==> config.mk <==
export PLATFORM = asap7
export DESIGN_NAME = inst_fetch_unit
export DESIGN_NICKNAME = d
export VERILOG_FILES = /design/src/rtl/riscv_fetch_pkg.sv /design/src/rtl/fetch_fifo.sv /design/src/rtl/inst_fetch_unit.sv
export SDC_FILE = /design/constraint.sdc
export NUM_CORES = 1
export LEC_CHECK = 0
export ABC_AREA = 0
export BUFFER_PORTS_ARGS = -buffer_cell BUFx2_ASAP7_75t_R
export CORE_MARGIN = 1
export CORE_UTILIZATION = 55
export CORNER = BC
export DETAILED_ROUTE_END_ITERATION = 10
export HOLD_SLACK_MARGIN = 5.0
export PLACE_DENSITY = 0.8
export SKIP_CTS_REPAIR_TIMING = 1
export SYNTH_ARGS = -nofsm -noshare
export SYNTH_HDL_FRONTEND = slang
export SYNTH_HIERARCHICAL = 1
export SYNTH_MINIMUM_KEEP_SIZE = 0
export SYNTH_SLANG_ARGS = --single-unit
export TNS_END_PERCENT = 20
==> constraint.sdc <==
# times in ps, capacitances in fF
create_clock -name clk -period 470 [get_ports clk]
set_clock_uncertainty 10 [all_clocks]
set_input_delay 0 -clock clk [delete_from_list [all_inputs] [get_ports clk]]
set_output_delay 0 -clock clk [all_outputs]
set_load 2 [all_outputs]
==> src/rtl/riscv_fetch_pkg.sv <==
// Shared types and constants for the instruction fetch stage.
package riscv_fetch_pkg;

  typedef enum logic [1:0] {
    S_BOOT = 2'd0,
    S_RUN  = 2'd1,
    S_HALT = 2'd2
  } fetch_state_t;

  localparam logic [31:0] INSN_EBREAK = 32'h0010_0073;
  localparam logic [31:0] INSN_NOP    = 32'h0000_0013;

  typedef struct packed {
    logic [31:0] pc;
    logic [31:0] insn;
  } fetch_entry_t;

endpackage

==> src/rtl/fetch_fifo.sv <==
// Synchronous FIFO of fetch entries with single-cycle flush; Depth must be a power of two.
module fetch_fifo
  import riscv_fetch_pkg::*;
#(
  parameter int unsigned Depth = 2,
  localparam int unsigned PtrW = (Depth > 1) ? $clog2(Depth) : 1,
  localparam int unsigned CntW = $clog2(Depth + 1)
) (
  input  logic               clk_i,
  input  logic               rst_i,
  input  logic               push_i,
  input  fetch_entry_t       wdata_i,
  input  logic               pop_i,
  input  logic               flush_i,
  output fetch_entry_t       rdata_o,
  output logic [CntW-1:0]    count_o,
  output logic               empty_o,
  output logic               full_o
);

  localparam logic [CntW-1:0] DepthC = CntW'(Depth);

  fetch_entry_t           mem_q [Depth];
  logic [PtrW-1:0]        wr_ptr_q, wr_ptr_d;
  logic [PtrW-1:0]        rd_ptr_q, rd_ptr_d;
  logic [CntW-1:0]        count_q, count_d;

  always_comb begin
    wr_ptr_d = wr_ptr_q;
    rd_ptr_d = rd_ptr_q;
    count_d  = count_q;
    if (flush_i) begin
      wr_ptr_d = '0;
      rd_ptr_d = '0;
      count_d  = '0;
    end else begin
      if (push_i) wr_ptr_d = wr_ptr_q + PtrW'(1);
      if (pop_i)  rd_ptr_d = rd_ptr_q + PtrW'(1);
      case ({push_i, pop_i})
        2'b10:   count_d = count_q + CntW'(1);
        2'b01:   count_d = count_q - CntW'(1);
        default: count_d = count_q;
      endcase
    end
  end

  always_ff @(posedge clk_i) begin
    if (rst_i) begin
      wr_ptr_q <= '0;
      rd_ptr_q <= '0;
      count_q  <= '0;
    end else begin
      wr_ptr_q <= wr_ptr_d;
      rd_ptr_q <= rd_ptr_d;
      count_q  <= count_d;
    end
  end

  always_ff @(posedge clk_i) begin
    if (push_i && !flush_i) mem_q[wr_ptr_q] <= wdata_i;
  end

  assign rdata_o = mem_q[rd_ptr_q];
  assign count_o = count_q;
  assign empty_o = (count_q == '0);
  assign full_o  = (count_q == DepthC);

endmodule

==> src/rtl/inst_fetch_unit.sv <==
// Fetch stage: PC, boot/run/halt FSM, redirect handling and instruction buffer.
// Optional misaligned-redirect trap enabled by defining FETCH_MISALIGN_TRAP_EN.
module inst_fetch_unit
  import riscv_fetch_pkg::*;
#(
  parameter logic [31:0] RESET_PC   = 32'h0000_0000,
  parameter int unsigned FIFO_DEPTH = 2
) (
  input  logic        clk,
  input  logic        reset,
  output logic [31:0] MEM_addr,
  output logic        rMEM_en,
  input  logic [31:0] MEM_dout,
  input  logic        redirect_valid,
  input  logic [31:0] redirect_pc,
  output logic        inst_valid,
  input  logic        inst_ready,
  output logic [31:0] inst,
  output logic [31:0] inst_pc,
  output logic        halted,
  output logic        fetch_fault
);

  localparam int unsigned CntW = $clog2(FIFO_DEPTH + 1);

  fetch_state_t    state_q, state_d;
  logic [31:0]     pc_q, pc_d;
  fetch_entry_t    push_entry, head_entry;
  logic [CntW-1:0] unused_fifo_count;
  logic            fifo_empty, fifo_full, pop;

  assign rMEM_en    = (state_q == S_RUN) && !fifo_full && !redirect_valid;
  assign pop        = inst_valid && inst_ready;
  assign push_entry = '{pc: pc_q, insn: MEM_dout};

`ifdef FETCH_MISALIGN_TRAP_EN
  logic fault_q, fault_d;
  logic redirect_misaligned;
  assign redirect_misaligned = redirect_valid && (redirect_pc[1:0] != 2'b00);
  assign fetch_fault         = fault_q;
`else
  logic unused_redirect_lsb;
  assign unused_redirect_lsb = ^redirect_pc[1:0];
  assign fetch_fault         = 1'b0;
`endif

  always_comb begin
    state_d = state_q;
    pc_d    = pc_q;
`ifdef FETCH_MISALIGN_TRAP_EN
    fault_d = fault_q;
`endif
    if (redirect_valid) begin
      pc_d    = {redirect_pc[31:2], 2'b00};
      state_d = S_RUN;
`ifdef FETCH_MISALIGN_TRAP_EN
      if (redirect_misaligned) begin
        state_d = S_HALT;
        fault_d = 1'b1;
      end
`endif
    end else begin
      case (state_q)
        S_BOOT: state_d = S_RUN;
        S_RUN: begin
          if (rMEM_en) begin
            pc_d = pc_q + 32'd4;
            // EBREAK itself is still buffered so decode can see it
            if (MEM_dout == INSN_EBREAK) state_d = S_HALT;
          end
        end
        default: state_d = state_q;
      endcase
    end
  end

  always_ff @(posedge clk) begin
    if (reset) begin
      state_q <= S_BOOT;
      pc_q    <= RESET_PC;
`ifdef FETCH_MISALIGN_TRAP_EN
      fault_q <= 1'b0;
`endif
    end else begin
      state_q <= state_d;
      pc_q    <= pc_d;
`ifdef FETCH_MISALIGN_TRAP_EN
      fault_q <= fault_d;
`endif
    end
  end

  fetch_fifo #(
    .Depth (FIFO_DEPTH)
  ) u_fifo (
    .clk_i   (clk),
    .rst_i   (reset),
    .push_i  (rMEM_en),
    .wdata_i (push_entry),
    .pop_i   (pop),
    .flush_i (redirect_valid),
    .rdata_o (head_entry),
    .count_o (unused_fifo_count),
    .empty_o (fifo_empty),
    .full_o  (fifo_full)
  );

  assign MEM_addr   = pc_q;
  assign inst_valid = !fifo_empty;
  assign inst       = inst_valid ? head_entry.insn : 32'h0;
  assign inst_pc    = inst_valid ? head_entry.pc : 32'h0;
  assign halted     = (state_q == S_HALT);

endmodule
==> results.yml, run 1 <==
critical_path:
  setup.worst_path.end_class: "output pin"
  worstPathMaxFanout: 80
  crit_type: "flip-flop to output pin"
  reg2reg_to: "u_fifo/mem_q[1][0]"
  cp_slowest_cell: "DFFHQNx3"
  r2r_start: "u_fifo/count_o[1]"
  cp_num_buf_inv: 2
  start_kind: "flip-flop"
  slowest_delay_ps: 87
  worstPathArrival_ps: 344
  r2r_setup_slack_ps: 140
  crit_chain: "BUFx6f -> NAND2x1 -> OA21x2 -> AND2x2 -> BUFx2"
  rr_worst_depth: 9
  required_ps: 460
  critical_path.top_delay_family: "flip-flops"
cells_and_area:
  layout_common_cells: "BUFx2 (412), DFFHQNx1 (164), AO21x1 (145)"
  layout-drive-gt1-share_pct: 47.4
  syn_to_final_growth_pct: 27.0
  antenna_cells: 0
  multi_input_area_um2: 60.7
  fin_area_um2: 154
  utilization_pct: 71.4
  fill_cells: 1022
  layout_commonest_cell: "BUFx2"
  finalNetCount: 1426
  regArea_um2: 48.1
die:
  start_util_pct: 56.2
  dieHeight_um: 16.8
  ios: 168
  die_w_um: 16.8
  placementRows: 54
  core_um2: 216
  die_area_um2: 284
power:
  p_per_area_nw_per_um2: 11400
  p_leak_nw: 96.1
  ir_drop_mv: 4.99
  p_total_mw: 1.75
logic_synthesis:
  ys_types: 27
  syn_inst: 983
  yosysSeqAreaShare_pct: 39.7
  yosys_warnings: 33
  synth_area_um2: 121
  synth-seq-cells: 165
  avgSynthCellArea_um2: 0.123
routing:
  wl_mm: 2.62
  drcViolationCount: 0
  firstDrtPassIters: 4
  wl_per_cell_um: 1.77
  drt_iter0_drc: 185
  ant_nets: 0
  vias: 9441
  routed_via_density: 6.38
status:
  violations: "negative hold slack"
  status: "complete, but fails checks"
place:
  hpwl_mm: 1.48
  io_buffers: 162
  gp_congestion: 0.526
  dpl_cell_area_um2: 130
grt:
  grt_max_degree: 91
  grtUsageTotal_pct: 9.13
  use_m3_pct: 17.4
  grt.busiest_layer: "M2"
  overflow: 0
  grt_pass1_wl_mm: 3.43
  globalRoutem4Util_pct: 3.20
  first_global_vias: 7416
  gr-usage-m2_pct: 21.4
flow_run:
  max_cap_violations: 0
min_path:
  min-delay-start: "redirect_pc[14]"
  whs_path_depth: 4
  hold_end: "MEM_addr[14]"
  hp-class: "input port to flip-flop"
sta:
  fmax_mhz: 2820
  max_slew_margin_pct: 25.7
  drv_slew: 0
  setup-tns-final_ps: 0
  worstMarginPinSlew_ps: 238
  period_needed_ps: 354
  post-route-period-util_pct: 75.4
  finalHoldViolations: 36
  rsz0062_at_grt: "no"
  finalSetupViolCount: 0
  hold_ws_ps: -49.7
clock_network:
  clockBufferDepth: 2
  htree_num_levels: 4
  clk_latency_ps: 63
  cts_tree: "built"
  clk_pin_slew_worst_paths_ps: 13
  ctsRootBufferMaster: "BUFx4"
  clock-sinks: 165
  numCtsBuffers: 17
## worst reg2reg max path, stage by stage, from the launching register on
cell and delay, ps:
DFFHQNx1 39, INVx1 13, AND2x2 20, OR3x1 24, NOR2x1 30, AND3x4 64
BUFx3 77, NOR2x1 18, AO21x1 17, BUFx2 13
## registers in the layout (all words and copies together), names as in the netlist, named ones only
| signal | cells |
|---|---|
| u_fifo/rd_ptr_q | 1 |
| u_fifo/wr_ptr_q | 1 |
| state_q | 2 |
| u_fifo/mem_q | 128 |
| MEM_addr | 30 |
| u_fifo/count_o | 2 |
## synth_stat cells
library cell	n	area, um^2
OR5x1	8	0.933
BUFx12f	14	3.67
AO32x1	4	0.467
XNOR2x2	15	2.41
AND4x1	2	0.204
AND3x4	2	0.408
BUFx4f	2	0.233
NOR2x1	138	12.1
AND3x1	10	0.875
XNOR2x1	7	1.22
AO21x1	145	12.7
OAI21x1	9	1.05
INVx2	1	0.0583
OA21x2	80	8.16
DFFHQNx1	165	48.1
OAI22x1	1	0.146
OR2x2	6	0.525
NAND2x1	78	6.82
OA211x2	3	0.350
AND2x2	95	8.31
OR4x1	23	2.35
BUFx3	14	1.22
BUFx2	35	2.55
INVx1	106	4.64
OR3x1	16	1.40
TIELOx1	1	0.0437
AOI21x1	3	0.350
## through the flow
stage	setup WS [ps]	cells	hold slack, ps
5_1_grt	102	1479	-52.2
3_3_place_gp	161	1200	5.11
3_5_place_dp	158	1200	5.80
2_1_floorplan	173	989	-8.55
6_report	116	1479	-49.7
4_1_cts	148	1232	-60.4
## cell type report
cell class	instances	share of cell area, %
Multi-Input combinational cell	645	39.5
Inverter	107	3.05
Tie cell	7	0.199
Clock buffer	27	3.71
Tap cell	108	2.05
Timing Repair Buffer	415	19.8
Clock inverter	5	0.455
Sequential cell	165	31.3
## logic make-up (layout without fill, tap and decap cells)
| kind of cell | after synthesis | in the layout | synth area share [%] |
|---|---|---|---|
| buffers and inverters | 172 | 554 | 10.2 |
| other | 1 | 7 | 0.0361 |
| DFF | 165 | 165 | 39.7 |
| AOI/OAI and AO/OA | 245 | 245 | 19.1 |
| and+or+nand+nor | 378 | 378 | 28.0 |
| xor gates and xnor gates | 22 | 22 | 2.99 |
## how the worst max path moves through the flow
stage,startpoint,to,slack (ps),depth (start not counted)
after floorplan,u_fifo/count_o[1],u_fifo/mem_q[1][54],173,11
after global placement,u_fifo/count_o[1],u_fifo/mem_q[0][5],161,8
after detailed placement,u_fifo/count_o[1],u_fifo/mem_q[0][20],158,8
after CTS,flip-flop,inst_pc[20],148,5
after global routing,flip-flop,inst[1],102,5
final,flip-flop,inst[0],116,5
## power by group
part | internal, mW | total [mW] | switching [mW]
clock | 0.349 | 0.560 | 0.211
combinational | 0.260 | 0.425 | 0.165
sequential | 0.688 | 0.769 | 0.0808
total | 1.30 | 1.75 | 0.457
## per-layer routing
metal | up-vias | wire length, um
M1 | 3878 | -
M2 | 4909 | 984
M3 | 545 | 1320
M4 | 105 | 226
M5 | 2 | 86
M6 | 2 | 0
M7 | - | 1
(Power assumes the default switching activity.)
==> run 2, diff against run 1 <==
clock period = 350 ps   (was 470 ps; I/O delays follow)
==> run 2 against run 1 <==
The flow still finishes with violations (negative hold slack). Sequential power rose by 34%. Register-to-register slack worse by 84 ps. Wire length rose by 2.9%. Sequential share of layout area is 0.21 points lower. Global-route usage rose by 0.23 points. Cell area is 0.68% higher. Clock power increased by 20%. Non-clock buffer count up 7. Highest routed layer is now M5. Sequential cell count stayed put. Critical path type is now flip-flop to flip-flop.
==> results.yml, run 2 (same netlist as run 1, synthesis figures left out) <==
routing:
  drcViolationCount: 0
  firstDrtPassIters: 4
  dr_wl_m4_um: 255
  m3WireLength_mm: 1.37
  m2Wirelength_um: 968
  wl_mm: 2.70
  drt_iter0_drc: 174
  routed_via_density: 6.35
  vias: 9439
  wl_per_cell_um: 1.81
  ant_nets: 0
die:
  dieHeight_um: 16.8
  die_area_um2: 284
  die_w_um: 16.8
  ios: 168
  placementRows: 54
  core_um2: 216
  start_util_pct: 56.2
critical_path:
  rr_worst_depth: 9
  cp-startpoint: "u_fifo/count_o[1]"
  slowest_delay_ps: 58
  r2r_setup_slack_ps: 56
  start_kind: "flip-flop"
  worstPathMaxFanout: 44
  crit_type: "flip-flop to flip-flop"
  reg2reg_to: "u_fifo/mem_q[1][29]"
  setup.worst_path.end_class: "flip-flop"
  crit_chain: "INVx1 -> AND2x2 -> OR3x1 -> NOR2x1 -> AND3x4 -> BUFx6f -> NOR2x1 -> AO21x1 -> BUFx2"
  cp_common_cell: "NOR2x1"
  worstPathArrival_ps: 342
  cp_num_buf_inv: 3
  cp_slowest_cell: "AND3x4"
  critical_path.top_delay_family: "simple AND/OR/NAND/NOR gates"
  required_ps: 398
  r2r_start: "u_fifo/count_o[1]"
place:
  gp_congestion: 0.524
  hpwl_mm: 1.56
  io_buffers: 162
cells_and_area:
  fill_cells: 1033
  syn_to_final_growth_pct: 27.8
  finalNetCount: 1433
  largest_reg_flops: 128
  regMostFlops: "u_fifo/mem_q"
  layout_common_cells: "BUFx2 (410), DFFHQNx1 (164), AO21x1 (145)"
  layout-drive-gt1-share_pct: 47.7
  antenna_cells: 0
  layout_commonest_cell: "BUFx2"
status:
  violations: "negative hold slack"
  status: "complete, but fails checks"
power:
  seqPwrFrac_pct: 45.4
  switching_share_pct: 29.0
  p_per_area_nw_per_um2: 14700
  clockPowerShare_pct: 29.5
  pwr-share-comb_pct: 25.2
  p_int_mw: 1.61
  switching_power_uw: 658
  p_leak_nw: 96.4
  ir_drop_mv: 5.60
clock_network:
  ctsRootBufferMaster: "BUFx4"
  clockBufferDepth: 2
  clock-sinks: 165
  htree_num_levels: 4
  clk_pin_slew_worst_paths_ps: 15
  numCtsBuffers: 17
  clk_latency_ps: 63
  cts_tree: "built"
min_path:
  hp-class: "input port to flip-flop"
  hold_end: "MEM_addr[18]"
  min-delay-start: "redirect_pc[18]"
  whs_path_depth: 4
sta:
  finalHoldViolations: 37
  fmax_mhz: 3400
  drv_slew: 0
  max_slew_margin_pct: 58.2
  hold_ws_ps: -50.1
  worstMarginPinSlew_ps: 134
  period_needed_ps: 294
  finalSetupViolCount: 0
  post-route-period-util_pct: 84.0
  setup-tns-final_ps: 0
  rsz0062_at_grt: "no"
grt:
  grt_pass1_wl_mm: 3.50
  overflow: 0
  first_global_vias: 7553
  grtUsageTotal_pct: 9.36
  grt_max_degree: 51
flow_run:
  max_cap_violations: 0
## run 2: area by class of cell
cell class                 count  area [um^2]  share of cell area (%)
multi-input combinational    645         60.7                    39.2
sequential                   165         48.1                    31.1
timing repair buffer         422         31.4                    20.3
inverter                     107         4.69                    3.03
clock buffer                  18         3.81                    2.45
tap                          108         3.15                    2.03
clock inverter                14         2.77                    1.79
tie                            7        0.306                   0.198
## run 2: per-layer routing
metal	track usage (%)	part of all wire, %	up-vias
M3	18.1	51	565
M7	0	0	-
M5	2.70	3.7	0
M4	3.03	9.5	109
M6	0	0	0
M1	-	-	3892
M2	22.0	36	4873
## run 2: worst max-delay path by stage
stage	end	slack (ps)	cells after the start
global route	u_fifo/mem_q[0][21]	45	9
global placement	u_fifo/mem_q[0][43]	74	8
finish	u_fifo/mem_q[1][29]	56	9
floorplan	u_fifo/mem_q[1][54]	53	11
CTS	inst_pc[19]	73	5
detailed placement	u_fifo/mem_q[0][42]	71	8
## run 2: power by group through the flow
stage / Clock, mW / Combinational (mW) / Sequential [mW]
3_5_place_dp: 0 / 0.474 / 1.05
6_report: 0.670 / 0.572 / 1.03
4_1_cts: 0.672 / 0.476 / 1.03
5_1_grt: 0.694 / 0.598 / 1.04
3_3_place_gp: 0 / 0.469 / 1.05
2_1_floorplan: 0 / 0.421 / 1.04
## run 2: worst min-delay path, stage by stage
cell and delay [ps]:
BUFx2 11, NAND2x1 6, OA21x2 12, NOR2x1 6
## run 2: metrics by stage
stage	area, um^2	std cells	utilization [%]	power [mW]	worst slack (ps)
after global routing	155	1486	71.9	2.33	45.1
after global placement	130	1206	60.4	1.52	74.1
final	155	1486	71.9	2.27	56.1
after detailed placement	130	1206	60.4	1.52	71.2
after CTS	137	1238	63.5	2.18	73.0
after floorplan	122	989	-	1.46	52.5
==> run 3, diff against run 2 <==
ABC_AREA = 1   (was 0)
CORE_UTILIZATION = 52   (was 55)
PLACE_DENSITY = 0.79   (was 0.8)
clock period = 250 ps   (was 350 ps; I/O delays follow)
==> run 3 against run 2 <==
The flow finishes with violations (negative hold slack, negative setup slack). Synthesized area grew 7.3%. Cell area grew 9.2%. Combinational power grew 48%. First-iteration DRC count grew 37%. Critical path type is now flip-flop to output pin. Critical endpoint is now inst[4]. Largest power group unchanged.
==> results.yml, run 3 <==
status:
  status: "complete, but fails checks"
  violations: "negative hold slack, negative setup slack"
die:
  die_area_um2: 317
  die_w_um: 17.8
  dieHeight_um: 17.8
  ios: 168
  core_um2: 247
  start_util_pct: 52.7
  placementRows: 58
critical_path:
  worstPathArrival_ps: 248
  cp-endpoint: "inst[4]"
  reg2reg_to: "u_fifo/mem_q[1][26]"
  worstPathMaxFanout: 100
  start_kind: "flip-flop"
  rr_worst_depth: 10
  cp_slowest_cell: "DFFHQNx3"
  slowest_delay_ps: 51
  r2r_setup_slack_ps: 8
  required_ps: 240
  crit_type: "flip-flop to output pin"
  crit_chain: "BUFx24 -> NOR2x1 -> AO21x1 -> AND2x2 -> BUFx2"
  r2r_start: "u_fifo/count_o[1]"
  setup.worst_path.end_class: "output pin"
grt:
  grt_max_degree: 101
  grt.busiest_layer: "M2"
  gr-usage-m2_pct: 22.4
  overflow: 0
  use_m3_pct: 17.5
  globalRoutem4Util_pct: 3.14
  first_global_vias: 8057
  grtUsageTotal_pct: 9.19
  grt_pass1_wl_mm: 3.86
routing:
  firstDrtPassIters: 3
  drcViolationCount: 0
  vias: 10213
  wl_per_cell_um: 1.73
  drt_iter0_drc: 239
  wl_mm: 2.79
  ant_nets: 0
  routed_via_density: 6.33
sta:
  finalSetupViolCount: 11
  fmax_mhz: 3870
  setup_ws_ps: -8.31
  max_slew_margin_pct: 60.4
  finalHoldViolations: 36
  hold_ws_ps: -46.4
  drv_slew: 0
  setup-tns-final_ps: -54.9
  post-route-period-util_pct: 103
  worstMarginPinSlew_ps: 127
  period_needed_ps: 258
cells_and_area:
  largest_reg_flops: 128
  layout_common_cells: "BUFx2 (434), NAND2x1 (172), DFFHQNx1 (164)"
  finalNetCount: 1553
  layout-drive-gt1-share_pct: 50.2
  antenna_cells: 0
  regMostFlops: "u_fifo/mem_q"
  utilization_pct: 68.6
  syn_to_final_growth_pct: 30.2
  layout_commonest_cell: "BUFx2"
power:
  p_per_area_nw_per_um2: 20800
  p_total_mw: 3.52
  ir_drop_mv: 8.70
  p_leak_nw: 105
clock_network:
  clk_pin_slew_worst_paths_ps: 15
  numCtsBuffers: 17
  clk_latency_ps: 64
  clockBufferDepth: 2
  ctsRootBufferMaster: "BUFx4"
  clock-sinks: 165
  cts_tree: "built"
  htree_num_levels: 4
min_path:
  whs_path_depth: 3
  hp-class: "input port to flip-flop"
place:
  gp_congestion: 0.539
  io_buffers: 162
  hpwl_mm: 1.76
logic_synthesis:
  synth_area_um2: 130
  syn_inst: 1067
  yosys_warnings: 33
  avgSynthCellArea_um2: 0.122
flow_run:
  max_cap_violations: 0
[run 3: routing by layer]
layer	routed length, um	up-vias
M6	0	0
M3	1410	562
M1	-	4194
M4	255	89
M5	52	0
M7	0	-
M2	1070	5368
[run 3: how the worst min path moves through the flow]
stage,start,to,slack (ps)
final,redirect_pc[15],MEM_addr[15],-46
after global routing,redirect_pc[15],MEM_addr[15],-48
after CTS,redirect_pc[12],MEM_addr[12],-61
after detailed placement,redirect_pc[12],MEM_addr[12],6
after global placement,redirect_pc[12],MEM_addr[12],6
after floorplan,redirect_pc[21],MEM_addr[21],-7
[run 3: final cells by class]
| type | instances | area, um^2 |
|---|---|---|
| Inverter | 124 | 5.66 |
| Tap cell | 116 | 3.38 |
| Sequential cell | 165 | 48.1 |
| Timing Repair Buffer | 454 | 34.1 |
| Multi-Input combinational cell | 716 | 70.0 |
| Fill cell | 1166 | 77.6 |
| Clock buffer | 27 | 6.77 |
| Clock inverter | 5 | 0.962 |
| Tie cell | 7 | 0.306 |
[run 3: report_power, final]
group	internal [mW]	total [mW]	switching [mW]	leakage [nW]
clock	0.798	1.22	0.425	7.12
combinational	0.509	0.847	0.338	73.1
sequential	1.29	1.45	0.154	24.4
total	2.60	3.52	0.917	105
[run 3: critical path, delay by kind of cell, from the launching register on]
kind,cells,cell delay (ps)
AO/OA/AOI/OAI,1,20
buffers and inverters,2,44
flip-flops,1,51
AND/OR/NAND/NOR,2,33
[run 3: through the flow]
step	worst slack, ps	instance area, um^2	instances
3_3_place_gp	25.1	142	1311
6_report	-8.31	169	1614
3_5_place_dp	23.2	142	1311
4_1_cts	5.38	150	1343
2_1_floorplan	-6.51	131	1073
5_1_grt	-9.88	169	1614
